$ cat config.mk
export PLATFORM = asap7
export DESIGN_NAME = sprite_line_fetcher
export DESIGN_NICKNAME = d
export VERILOG_FILES = /design/src/rtl/sprite_line_fetcher.sv
export SDC_FILE = /design/constraint.sdc
export NUM_CORES = 1
export LEC_CHECK = 0
export ABC_AREA = 1
export BUFFER_PORTS_ARGS = -buffer_cell BUFx2_ASAP7_75t_R
export CAP_MARGIN = 5
export CORE_MARGIN = 2
export CORE_UTILIZATION = 31
export CORNER = TC
export CTS_CLUSTER_SIZE = 8
export DETAILED_ROUTE_END_ITERATION = 16
export SLEW_MARGIN = 20
export SYNTH_ARGS = -nofsm -noshare
export SYNTH_HDL_FRONTEND = slang
export SYNTH_SLANG_ARGS = --single-unit
$ cat constraint.sdc
# times in ps, capacitances in fF
create_clock -name clk -period 320 [get_ports clk]
set_input_delay 16 -clock clk [delete_from_list [all_inputs] [get_ports clk]]
set_output_delay 16 -clock clk [all_outputs]
set_load 2 [all_outputs]
$ cat src/rtl/sprite_line_fetcher.sv
// Sprite line fetcher: walks the sprite slots during hblank, fetches one
// 8-pixel ROM line per covering sprite and commits the full line set at once.
//
// Ports:
//   clk, reset          clock, synchronous active-high reset
//   start, next_row     scan request and the scanline it targets
//   slot_sel            slot being queried; slot_* return its fields
//   rom_*               ROM request (read strobe, id, orientation, line)
//   rom_data            combinational ROM line, active-low pixels
//   line_data/valid     committed lines and hit flags, one byte/bit per slot
//   busy, done          scan in progress, single-cycle commit pulse
module sprite_line_fetcher #(
   parameter int NUM_SLOTS  = 4,
   parameter int SCALE_LOG2 = 3
) (
   input  logic                   clk,
   input  logic                   reset,
   input  logic                   start,
   input  logic [9:0]             next_row,
   output logic [2:0]             slot_sel,
   input  logic                   slot_enable,
   input  logic [3:0]             slot_id,
   input  logic [1:0]             slot_orient,
   input  logic [9:0]             slot_y,
   output logic                   rom_read_enable,
   output logic [3:0]             rom_sprite_ID,
   output logic [1:0]             rom_orientation,
   output logic [2:0]             rom_line_index,
   input  logic [7:0]             rom_data,
   output logic [8*NUM_SLOTS-1:0] line_data,
   output logic [NUM_SLOTS-1:0]   line_valid,
   output logic                   busy,
   output logic                   done
);

   localparam logic [10:0] HEIGHT = 11'(8 << SCALE_LOG2);
   localparam logic [2:0]  LAST   = 3'(NUM_SLOTS - 1);

   typedef enum logic [1:0] {
      S_IDLE,
      S_SELECT,
      S_FETCH,
      S_DONE
   } state_t;

   state_t                 state_q;
   logic [9:0]             row_q;
   logic [2:0]             cnt_q;
   logic [2:0]             slot_sel_q;
   logic                   hit_q;
   logic                   rom_en_q;
   logic [3:0]             rom_id_q;
   logic [1:0]             rom_or_q;
   logic [2:0]             rom_ln_q;
   logic [8*NUM_SLOTS-1:0] shadow_q;
   logic [NUM_SLOTS-1:0]   svld_q;
   logic [8*NUM_SLOTS-1:0] line_q;
   logic [NUM_SLOTS-1:0]   lvld_q;
   logic                   busy_q;
   logic                   done_q;

   logic [10:0]            diff;
   logic                   hit_c;
   logic [2:0]             line_c;
   logic [8*NUM_SLOTS-1:0] shadow_d;
   logic [NUM_SLOTS-1:0]   svld_d;

   // Negative diff (sprite starts below the row) sets bit 10 and misses.
   assign diff   = {1'b0, row_q} - {1'b0, slot_y};
   assign hit_c  = slot_enable & ~diff[10] & (diff < HEIGHT);
   assign line_c = diff[SCALE_LOG2+2:SCALE_LOG2];

   // Shadow with the current FETCH result merged in; lets the last slot
   // land in the committed set on the same edge that raises done.
   always_comb begin
      shadow_d = shadow_q;
      svld_d   = svld_q;
      for (int k = 0; k < NUM_SLOTS; k++) begin
         if (hit_q && cnt_q == 3'(k)) begin
            shadow_d[8*k +: 8] = rom_data;
            svld_d[k]          = 1'b1;
         end
      end
   end

   always_ff @(posedge clk) begin
      if (reset) begin
         state_q    <= S_IDLE;
         row_q      <= '0;
         cnt_q      <= '0;
         slot_sel_q <= '0;
         hit_q      <= 1'b0;
         rom_en_q   <= 1'b0;
         rom_id_q   <= '0;
         rom_or_q   <= '0;
         rom_ln_q   <= '0;
         shadow_q   <= '1;
         svld_q     <= '0;
         line_q     <= '1;
         lvld_q     <= '0;
         busy_q     <= 1'b0;
         done_q     <= 1'b0;
      end else begin
         done_q <= 1'b0;
         unique case (state_q)
            S_IDLE: begin
               if (start) begin
                  row_q      <= next_row;
                  cnt_q      <= '0;
                  slot_sel_q <= '0;
                  shadow_q   <= '1;
                  svld_q     <= '0;
                  busy_q     <= 1'b1;
                  state_q    <= S_SELECT;
               end
            end
            S_SELECT: begin
               hit_q    <= hit_c;
               rom_en_q <= hit_c;
               rom_id_q <= hit_c ? slot_id : 4'd0;
               rom_or_q <= hit_c ? slot_orient : 2'd0;
               rom_ln_q <= hit_c ? line_c : 3'd0;
               state_q  <= S_FETCH;
            end
            S_FETCH: begin
               rom_en_q <= 1'b0;
               rom_id_q <= '0;
               rom_or_q <= '0;
               rom_ln_q <= '0;
               hit_q    <= 1'b0;
               shadow_q <= shadow_d;
               svld_q   <= svld_d;
               if (cnt_q == LAST) begin
                  line_q  <= shadow_d;
                  lvld_q  <= svld_d;
                  done_q  <= 1'b1;
                  state_q <= S_DONE;
               end else begin
                  cnt_q      <= cnt_q + 3'd1;
                  slot_sel_q <= cnt_q + 3'd1;
                  state_q    <= S_SELECT;
               end
            end
            S_DONE: begin
               busy_q  <= 1'b0;
               state_q <= S_IDLE;
            end
            default: state_q <= S_IDLE;
         endcase
      end
   end

   assign slot_sel        = slot_sel_q;
   assign rom_read_enable = rom_en_q;
   assign rom_sprite_ID   = rom_id_q;
   assign rom_orientation = rom_or_q;
   assign rom_line_index  = rom_ln_q;
   assign line_data       = line_q;
   assign line_valid      = lvld_q;
   assign busy            = busy_q;
   assign done            = done_q;

endmodule

==> results.rst, run 1 <==
.. list-table::
   :header-rows: 1

   * - Metric
     - Value
   * - Run status
     - finished clean
   * - Psw
     - ~220 uW
   * - Source-to-sink clock delay at the later pin of the worst-skew pair
     - between 60 and 70 ps
   * - Global-route wire length before repair
     - approximately 2500 um
   * - Type of destination of the critical path
     - register
   * - CTS clock-pin slew for the worst setup and hold paths
     - around 33 ps
   * - Share of the clock period used by the worst path
     - between 90% and 100%
   * - Switching fraction of total power
     - 28.9%
   * - DRT Wirelength
     - 1610 um
   * - Placed Area
     - approximately 78 sq um
   * - Most common cell after layout, fill and taps aside
     - BUFx2
   * - DRC Markers
     - 0
   * - GRT Residual Overflow
     - 0
   * - Relative slew slack
     - between 50% and 60%
   * - Total clock buffers created by CTS
     - 9
   * - Largest net degree at the start of global routing
     - between 40 and 50
   * - Syn Area/Cell
     - 0.123 sq um
   * - Kind of cell adding the most delay to the critical path
     - simple AND/OR/NAND/NOR gates
   * - Crit Path Max Fanout
     - 5
   * - Number of antenna cells inserted
     - 0
   * - CP startpoint kind
     - register
   * - WL per Instance
     - between 1.5 and 2 um
   * - Logic pwr share
     - 16.2%
   * - Final critical delay including setup and external delays
     - about 310 ps
   * - Hold crit path type
     - in -> reg
   * - # rows
     - 54
   * - Avg Vias per Cell
     - about 6.4
   * - Clock Skews
     - roughly 5.1 ps
   * - Share of the synthesized area in the top cell type
     - between 40% and 50%
   * - Layout cell share with drive strength beyond 1
     - around 33%
   * - Leading cell types in the layout, fill and taps excluded
     - BUFx2, AO21x1, DFFHQNx1, INVx1, NOR2x1
   * - Layout area overhead
     - 21.0%
   * - Overall power of the completed layout
     - 753 uW
   * - Slowest stage cell, crit path
     - DFFHQNx1
   * - HPWL Detailed
     - between 1000 and 1500 um
   * - CP peak stage delay
     - around 74 ps
   * - Layout Nets
     - approximately 730
   * - Area of the mapped netlist
     - about 70 sq um
   * - Total internal power
     - around 540 uW
   * - Sequential cell area fraction in the yosys report
     - between 40% and 50%
   * - Clock share of power
     - between 30% and 40%
   * - Clock Path Buffers
     - 2
   * - Endpoint required time on the critical path
     - 372 ps
   * - Cell chain of the critical path
     - NOR2x1, AO21x1, NAND3x1, NAND2x2, AND2x2, NOR2x1, OAI21x1, NOR2x2, NAND3x1, AOI21x1
   * - Area of the core region
     - approximately 220 sq um
   * - Max-cap check violation count
     - 0
   * - Lkg Pwr
     - 0.0772 uW
   * - Net count after synthesis
     - between 600 and 700
   * - Initial cell density of the core
     - 32.0%
   * - Critical path data arrival time
     - between 300 and 400 ps
   * - Part of the power in registers
     - slightly above 50%
   * - Detailed-route via count
     - about 5,200
   * - Total setup violations reported at the end of the flow
     - 0
   * - Total routing usage reported by global routing
     - under 10%
   * - Detailed router's first-iteration violation count
     - between 100 and 150
   * - Post-placement setup slack
     - about 14 ps
   * - Cells taking the most area after synthesis
     - DFFHQNx1, AO21x1, NOR2x1, NAND2x1, INVx1
   * - Max Clock Freq
     - around 3300 MHz
   * - Unrepaired setup endpoints after global routing
     - false
   * - Overall die area
     - between 300 and 400 sq um
   * - Post-synthesis cell type count
     - 24
   * - Post-route design area
     - 84.2 sq um
   * - Die Span Y
     - 19.0 um
   * - Library cell occupying the most area in the post-synthesis netlist
     - DFFHQNx1
   * - GP Congestion
     - between 0.5 and 0.6
   * - Number of storage elements in the synthesis netlist
     - 99
   * - I/O Buffers
     - around 90
   * - Final count of hold timing violations
     - 0
   * - H-tree depth reported by CTS
     - 3
   * - Number of sinks driven by the clock tree
     - around 100
   * - Chip Width
     - ~19 um
   * - Cell area power density
     - a little under 9000 nW/um^2
   * - Category of the most critical setup path
     - reg -> reg
   * - Iteration count of the initial detailed-routing pass
     - 4
   * - Count of synthesis-stage warnings from yosys
     - 1
   * - Cell chosen for the clock root
     - BUFx4
   * - Crit path buffers/inverters
     - 0
   * - Setup_tns
     - 0 ps
   * - Final Max Tran Viols
     - 0
   * - Peak supply drop
     - a little over 0.003 V
   * - Number of global-route vias before repair
     - between 4,000 and 5,000
   * - Worst setup margin
     - ~13 ps
   * - Boundary pin count
     - 89
   * - Detail Route Antenna Nets
     - 0
   * - Worst-margin pin slew
     - between 100 and 150 ps
   * - CTS tree
     - built
   * - Syn Inst Count
     - roughly 570
[routing by layer]
metal | GRT usage, % | vias up | wire [um]
M7 | 0 | - | 0
M5 | 0.901 | 0 | 27
M6 | 0 | 0 | 0
M1 | - | 2095 | -
M3 | 9.71 | 284 | 697
M4 | 2.87 | 32 | 193
M2 | 12.3 | 2780 | 686
[Yosys cell counts (all sizes together)]
cell type,instances
INV,91
OA21,28
MAJ,1
AO221,15
XOR2,5
NAND2,55
NOR2,62
AOI21,16
XNOR2,7
NAND3,10
AO21,106
OR2,3
BUF,31
DFFHQN,99
AND2,2
AO32,3
OAI21,6
AND3,9
OR3,3
OA211,13
[cell families (layout without fill, tap and decap cells)]
family / Yosys count / in the layout / synth area share [%]
AOI/OAI and AO/OA: 187 / 187 / 26.9
xor gates and xnor gates: 12 / 13 / 2.76
adders and majority gates: 1 / 1 / 0.209
buffers and inverters: 122 / 255 / 9.05
DFF: 99 / 99 / 41.5
and+or+nand+nor: 144 / 145 / 19.6
[power by group through the flow]
stage | sequential [uW] | clock, uW | combinational [uW]
global placement | 399 | 0 | 109
CTS | 383 | 251 | 119
floorplan | 399 | 0 | 87.0
detailed placement | 399 | 0 | 110
global route | 383 | 263 | 128
finish | 383 | 249 | 122
[metrics by stage]
stage          cells  hold slack [ps]  utilization (%)
5_1_grt          808             1.94             38.8
3_5_place_dp     746             44.9             36.0
3_3_place_gp     746             45.9             36.0
2_1_floorplan    565             26.8                -
6_report         808             5.13             38.8
4_1_cts          804            0.807             38.5
[sequential cells by signal (all words and copies together), names as in the netlist]
register and flops:
rom_line_index 3, busy 1, state_q 2, rom_sprite_ID 4, svld_q 4, done 1
rom_read_enable 1, shadow_q 32, slot_sel 3, rom_orientation 2, row_q 10, line_data 32
line_valid 4
[worst register-to-register path, stage by stage, from the launching register on]
cell,delay [ps]
DFFHQNx1,74
NOR2x1,26
AO21x1,32
NAND3x1,24
NAND2x2,16
AND2x2,24
NOR2x1,13
OAI21x1,23
NOR2x2,29
NAND3x1,16
AOI21x1,14
[cell type report]
class                   instances  area [sq um]
well taps                     108          3.15
clock buffers                  11          1.56
clock inverters                 5         0.802
repair buffers                148          11.1
multi-input cells             346          34.8
inverters                      91          3.99
fillers                      1076           133
flip-flops and latches         99          28.9
[final timing paths]
path / startpoint / to / slack, ps / cells past startpoint
worst max-delay path: row_q[1] / rom_line_index[2] / 13 / 10
worst min-delay path: slot_id[3] / rom_sprite_ID[3] / 5 / 5
worst max register to register: row_q[1] / rom_line_index[2] / 13 / 10
worst min register to register: slot_sel[2] / slot_sel[2] / 64 / 2
[timing repair]
item / 4_1_cts / 5_1_grt
hold buffers: 42 / 1
endpoints found under the setup margin: 0 / 10
setup buffers: 0 / 1
resized for setup: 0 / 1
hold endpoints to repair: 73 / 1
(Power assumes the default switching activity.)
==> run 2: changes to the inputs <==
==> constraint.sdc (replaced) <==
# times in ps, capacitances in fF
create_clock -name clk -period 275 [get_ports clk]
set_input_delay 13.75 -clock clk [delete_from_list [all_inputs] [get_ports clk]]
set_output_delay 13.75 -clock clk [all_outputs]
set_load 2 [all_outputs]
==> run 2 against run 1 <==
Effect of this change:
- the flow now finishes with violations (setup timing)
- global-route usage increased by 0.090 points
- via count grew 0.52%
- routed wire length grew 1.1%
- power grew 19%
- die area did not move
- sequential power rose by 16%
- clock power is 20% higher
- register-to-register slack lost 39 ps
- critical path depth unchanged
- hold slack got worse by 1.6 ps
- sequential share of layout area decreased by 1.2 points
- design area is 3.5% higher
- critical endpoint is now rom_line_index[1]
- largest power group unchanged
==> results.rst, run 2 (synthesized netlist as in run 1, its figures left out) <==
.. list-table::
   :header-rows: 1

   * - Metric
     - Value
   * - CP peak stage delay
     - about 66 ps
   * - Initial cell density of the core
     - between 30 and 40%
   * - Total setup violations reported at the end of the flow
     - 10
   * - Final Max Tran Viols
     - 0
   * - Number of antenna cells inserted
     - 0
   * - I/O Buffers
     - 88
   * - Cell chosen for the clock root
     - BUFx4
   * - Psw
     - ~250 uW
   * - Category of the most critical setup path
     - reg -> reg
   * - Clock Skews
     - between 4 and 5 ps
   * - Largest net degree at the start of global routing
     - between 40 and 50
   * - Crit Path Max Fanout
     - 5
   * - Layout cell share with drive strength beyond 1
     - 35.4%
   * - Switching fraction of total power
     - between 20 and 30%
   * - Layout Nets
     - around 760
   * - Endpoint required time on the critical path
     - approximately 340 ps
   * - Run status
     - finished with violations
   * - Die Span Y
     - between 15 and 20 um
   * - Slowest stage cell, crit path
     - DFFHQNx1
   * - DRT Wirelength
     - 1620 um
   * - CP startpoint kind
     - register
   * - Post-placement setup slack
     - -23.6 ps
   * - Source-to-sink clock delay at the later pin of the worst-skew pair
     - approximately 68 ps
   * - Clock share of power
     - around a third
   * - Leading cell types in the layout, fill and taps excluded
     - BUFx2, AO21x1, DFFHQNx1, INVx1, NOR2x1
   * - Worst r2r path cells
     - 10
   * - Area of the core region
     - approximately 220 sq um
   * - Boundary pin count
     - between 80 and 90
   * - Most common cell after layout, fill and taps aside
     - BUFx2
   * - Detail Route Antenna Nets
     - 0
   * - DRC Markers
     - 0
   * - Relative slew slack
     - between 50% and 60%
   * - Max-cap check violation count
     - 0
   * - GP Congestion
     - 0.558
   * - Detailed router's first-iteration violation count
     - between 90 and 100
   * - H-tree depth reported by CTS
     - 3
   * - CTS clock-pin slew for the worst setup and hold paths
     - about 30 ps
   * - Clock Path Buffers
     - 2
   * - Peak supply drop
     - around 0.0039 V
   * - Detailed-route via count
     - between 5,000 and 6,000
   * - CTS tree
     - built
   * - GRT Residual Overflow
     - 0
   * - HPWL Detailed
     - between 1000 and 1500 um
   * - Overall die area
     - between 300 and 400 sq um
   * - Worst setup margin
     - -26.0 ps
   * - Logic pwr share
     - around 17%
   * - Number of instances on the worst hold path
     - 5
   * - Final critical delay including setup and external delays
     - around 300 ps
   * - Number of global-route vias before repair
     - between 4,000 and 5,000
   * - Total stage count of the critical path
     - 10
   * - Total internal power
     - between 600 and 700 uW
   * - Part of the power in registers
     - between 40% and 50%
   * - Hold crit path type
     - in -> reg
   * - Iteration count of the initial detailed-routing pass
     - 4
   * - Final count of hold timing violations
     - 0
   * - Overall power of the completed layout
     - ~900 uW
   * - Global-route wire length before repair
     - 2540 um
   * - Worst-margin pin slew
     - 147 ps
   * - Crit path buffers/inverters
     - 1
   * - Type of destination of the critical path
     - register
   * - Share of the clock period used by the worst path
     - 109%
   * - Total routing usage reported by global routing
     - ~5.4%
   * - Critical path data arrival time
     - between 300 and 400 ps
   * - Chip Width
     - approximately 19 um
   * - WL per Instance
     - roughly 1.9 um
   * - Cell area power density
     - 10,300 nW/um^2
   * - Lkg Pwr
     - around 0.082 uW
   * - Total clock buffers created by CTS
     - 9
   * - Violated checks
     - setup timing
   * - Number of sinks driven by the clock tree
     - 99
   * - Avg Vias per Cell
     - approximately 6.3
   * - Unrepaired setup endpoints after global routing
     - true
   * - Cell chain of the critical path
     - BUFx3, XOR2x2, AO21x1, AOI21x1, OAI21x1, NOR2x1, OAI21x1, NOR2x2, NAND3x1, AOI21x1
   * - Max Clock Freq
     - approximately 3300 MHz
   * - Layout area overhead
     - 25.2%
   * - Kind of cell adding the most delay to the critical path
     - compound AO/OA/AOI/OAI gates
   * - # rows
     - 54
## run 2: cell count changes in the layout (fill, tap and decap cells not counted), sizes merged
cell	previous run	this run
BUF	159	187
INV	95	92
CKINVDC	1	2
## run 2: power groups by stage
stage               logic, uW  clock network (uW)  registers (uW)
floorplan                 101                   0             464
global placement          140                   0             463
detailed placement        141                   0             463
CTS                       156                 303             445
global route              164                 316             445
finish                    156                 299             445
## run 2: routing by layer
| layer | vias up | part of all wire [%] | global-route usage [%] | routed length, um |
|---|---|---|---|---|
| M6 | 0 | 0 | 0 | 0 |
| M4 | 32 | 11 | 2.72 | 182 |
| M7 | - | 0 | 0 | 0 |
| M3 | 275 | 44 | 9.83 | 715 |
| M1 | 2148 | - | - | - |
| M2 | 2763 | 43 | 13.0 | 704 |
| M5 | 0 | 1.3 | 0.659 | 21 |
## run 2: final timing paths
| check | slack [ps] | to | from |
|---|---|---|---|
| setup / recovery | -26 | rom_line_index[1] | row_q[4] |
| hold / removal | 4 | rom_orientation[1] | slot_orient[1] |
| setup reg to reg | -26 | rom_line_index[1] | row_q[4] |
| hold reg to reg | 64 | slot_sel[2] | slot_sel[2] |
## run 2: what timing repair did
| item | CTS | global route |
|---|---|---|
| pin swaps | 3 | 0 |
| setup buffers | 2 | 1 |
| endpoints found under the setup margin | 13 | 14 |
| gates cloned | 2 | 1 |
| gates resized for setup | 1 | 2 |
| hold buffers | 43 | 0 |
| hold endpoints to repair | 81 | 0 |
## run 2: worst reg2reg max path: cells and delay by family (launching register included)
| family | cells | stage delay, ps |
|---|---|---|
| AND/OR/NAND/NOR | 3 | 68 |
| XOR/XNOR | 1 | 33 |
| AO/OA/AOI/OAI | 5 | 100 |
| flip-flops | 1 | 66 |
| buffers and inverters | 1 | 27 |
## run 2: per-stage QoR
step                setup TNS [ps]  utilization (%)  area, sq um  hold slack (ps)  cells
finish                        -252             40.1         87.2             3.51    834
global route                  -382             40.1         87.2            0.720    834
CTS                           -258             40.0         86.9             1.92    832
detailed placement            -241             37.1         80.6             43.6    769
global placement              -223             37.1         80.6             43.7    769
floorplan                     -184                -         69.6             24.6    565
## run 2: layout make-up
type / count / area, sq um
fill: 1048 / 130
multi-input combinational: 346 / 34.8
sequential: 99 / 28.9
timing repair buffer: 174 / 13.7
inverter: 91 / 4.01
tap: 108 / 3.15
clock buffer: 13 / 1.88
clock inverter: 3 / 0.802
==> run 3: changes to the inputs <==
--- a/config.mk
+++ b/config.mk
@@ -7,8 +7,8 @@
 export LEC_CHECK = 0
 export ABC_AREA = 1
 export BUFFER_PORTS_ARGS = -buffer_cell BUFx2_ASAP7_75t_R
-export CAP_MARGIN = 5
-export CORE_MARGIN = 2
+export CAP_MARGIN = 30
+export CORE_MARGIN = 2.5
 export CORE_UTILIZATION = 31
 export CORNER = TC
 export CTS_CLUSTER_SIZE = 8
==> run 3 against run 2 <==
Effect of this change:
- the flow still finishes with violations (setup timing)
- sequential power barely moved
- clock power fell by 4%
- first-iteration DRC count rose by 24%
- routed wire length rose by 4.1%
- fmax rose by 0.58%
- clock-buffer cell count fell by 2
- global-route usage fell by 0.30 points
- via count rose by 0.29%
- die area rose by 11%
- largest power group unchanged
==> results.rst, run 3 (synthesized netlist as in run 1, its figures left out) <==
.. list-table::
   :header-rows: 1

   * - Metric
     - Value
   * - Run status
     - finished with violations
   * - Violated checks
     - setup timing
   * - Peak supply drop
     - roughly 0.0031 V
   * - GRT Residual Overflow
     - 0
   * - Category of the most critical setup path
     - reg -> reg
   * - Final critical delay including setup and external delays
     - around 300 ps
   * - Detailed-route via count
     - ~5,200
   * - Critical path data arrival time
     - roughly 350 ps
   * - Clock Path Buffers
     - 2
   * - Hold crit path type
     - in -> reg
   * - Post-route design area
     - between 80 and 90 sq um
   * - Relative slew slack
     - between 50 and 60%
   * - # rows
     - 54
   * - WL per Instance
     - roughly 2.0 um
   * - Crit path buffers/inverters
     - 0
   * - DRT Wirelength
     - about 1700 um
   * - Max Clock Freq
     - around 3300 MHz
   * - Total routing usage reported by global routing
     - just over 5%
   * - Kind of cell adding the most delay to the critical path
     - simple AND/OR/NAND/NOR gates
   * - Source-to-sink clock delay at the later pin of the worst-skew pair
     - slightly below 70 ps
   * - Worst-margin pin slew
     - ~140 ps
   * - Cell chosen for the clock root
     - BUFx4
   * - Chip Width
     - about 20 um
   * - Filler instances
     - around 1,000
   * - Global-route wire length before repair
     - approximately 2700 um
   * - DRC Markers
     - 0
   * - Max-cap check violation count
     - 0
   * - Total setup violations reported at the end of the flow
     - 10
   * - Wire length on M3
     - 746 um
   * - CTS clock-pin slew for the worst setup and hold paths
     - about 31 ps
   * - Detail Route Antenna Nets
     - 0
   * - Number of antenna cells inserted
     - 0
   * - Number of global-route vias before repair
     - approximately 5,000
   * - Avg Vias per Cell
     - around 6.2
   * - Final standard cell count with taps included and fillers excluded
     - about 840
   * - I/O Buffers
     - 88
   * - Cell area power density
     - 10,200 nW/um^2
   * - Total placed cells including tap cells
     - slightly below 800
   * - CP peak stage delay
     - 72 ps
   * - Cell chain of the critical path
     - NOR2x1, AO21x1, NAND3x1, NAND2x2, AND2x2, NOR2x1, OAI21x1, NOR2x2, NAND3x1, AOI21x1
   * - Type of destination of the critical path
     - register
   * - Layout cell share with drive strength beyond 1
     - between 30 and 40%
   * - GP Congestion
     - approximately 0.55
   * - HPWL Detailed
     - roughly 1300 um
   * - Endpoint required time on the critical path
     - about 330 ps
   * - Post-placement setup slack
     - -21.7 ps
   * - CTS tree
     - built
   * - Worst setup margin
     - -24.3 ps
   * - Worst hold margin
     - around 3.5 ps
   * - Detailed router's first-iteration violation count
     - around 120
   * - Largest net degree at the start of global routing
     - 45
   * - Crit Path Max Fanout
     - 5
   * - Clock Skews
     - 5.50 ps
   * - Number of sinks driven by the clock tree
     - 99
   * - H-tree depth reported by CTS
     - 3
   * - Routed length on M2
     - slightly above 700 um
   * - Area of the core region
     - about 220 sq um
   * - Initial cell density of the core
     - 32.0%
   * - Final Max Tran Viols
     - 0
   * - Lkg Pwr
     - between 0.08 and 0.09 uW
   * - Top layer reached by signal wires
     - M5
   * - Unrepaired setup endpoints after global routing
     - true
   * - Total clock buffers created by CTS
     - 9
   * - CP startpoint kind
     - register
   * - Final count of hold timing violations
     - 0
   * - Iteration count of the initial detailed-routing pass
     - 7
   * - Amount of wire on M4 after detailed routing
     - between 200 and 250 um
   * - Die Span Y
     - approximately 20 um
   * - Layout Nets
     - 763
   * - Most common cell after layout, fill and taps aside
     - BUFx2
   * - Boundary pin count
     - between 80 and 90
   * - Layout area overhead
     - 25.2%
   * - Slowest stage cell, crit path
     - DFFHQNx1
   * - Overall die area
     - 399 sq um
   * - Leading cell types in the layout, fill and taps excluded
     - BUFx2, AO21x1, DFFHQNx1, INVx1, NOR2x1
   * - Placed Area
     - 81.2 sq um
   * - Share of the clock period used by the worst path
     - 109%
[run 3: changes by cell type in the layout (fill, tap and decap cells not counted)]
cell / previous run / this run
BUFx3: 36 / 40
BUFx10: 3 / 1
BUFx6f: 5 / 7
CKINVDCx6p67: 2 / 0
BUFx2: 132 / 131
BUFx4f: 1 / 0
CKINVDCx8: 0 / 1
INVx3: 0 / 1
INVx5: 1 / 2
INVx8: 0 / 1
[run 3: through the flow]
| stage | power [uW] | TNS [ps] | util [%] |
|---|---|---|---|
| 6_report | 890 | -234 | 40.1 |
| 5_1_grt | 915 | -367 | 40.1 |
| 4_1_cts | 895 | -223 | 40.1 |
| 3_5_place_dp | 609 | -417 | 37.4 |
| 3_3_place_gp | 607 | -347 | 37.4 |
| 2_1_floorplan | 565 | -184 | - |
[run 3: power by group]
group | total [uW] | internal [uW] | switching (uW) | leakage, uW
clock network | 287 | 124 | 163 | 0.00285
registers | 445 | 436 | 8.85 | 0.0214
logic | 159 | 77.1 | 82.1 | 0.0584
total | 890 | 637 | 253 | 0.0826
[run 3: worst register-to-register path, stage by stage, from the launching register on]
cell      delay [ps]
DFFHQNx1          72
NOR2x1            21
AO21x1            31
NAND3x1           23
NAND2x2           17
AND2x2            24
NOR2x1            13
OAI21x1           23
NOR2x2            28
NAND3x1           17
AOI21x1           14
[run 3: cell type report]
cell class	instances	area, sq um	share of cell area [%]
Sequential cell	99	28.9	33.1
Inverter	91	4.01	4.60
Timing Repair Buffer	178	14.1	16.1
Clock inverter	5	0.744	0.853
Tap cell	108	3.15	3.61
Multi-Input combinational cell	346	34.8	39.9
Clock buffer	11	1.56	1.79
[run 3: path summary, 6_finish.rpt]
path                from                  to  slack [ps]  cells past startpoint
max             row_q[1]  rom_orientation[0]         -24                     10
min reg2reg  slot_sel[2]         slot_sel[2]          65                      2
max reg2reg     row_q[1]  rom_orientation[0]         -24                     10
min           slot_id[0]    rom_sprite_ID[0]           4                      5
[run 3: layer usage]
| metal | GRT usage (%) | vias up |
|---|---|---|
| M5 | 0.796 | 0 |
| M2 | 11.7 | 2758 |
| M3 | 9.25 | 287 |
| M1 | - | 2156 |
| M7 | 0 | - |
| M4 | 2.92 | 32 |
| M6 | 0 | 0 |
[run 3: repair_timing]
item	CTS	global route
hold buffers	43	0
pin swaps	3	1
setup buffers	0	1
endpoints found under the hold margin	83	0
endpoints found under the setup margin	37	35
gates resized for setup	4	1
cloned	2	0
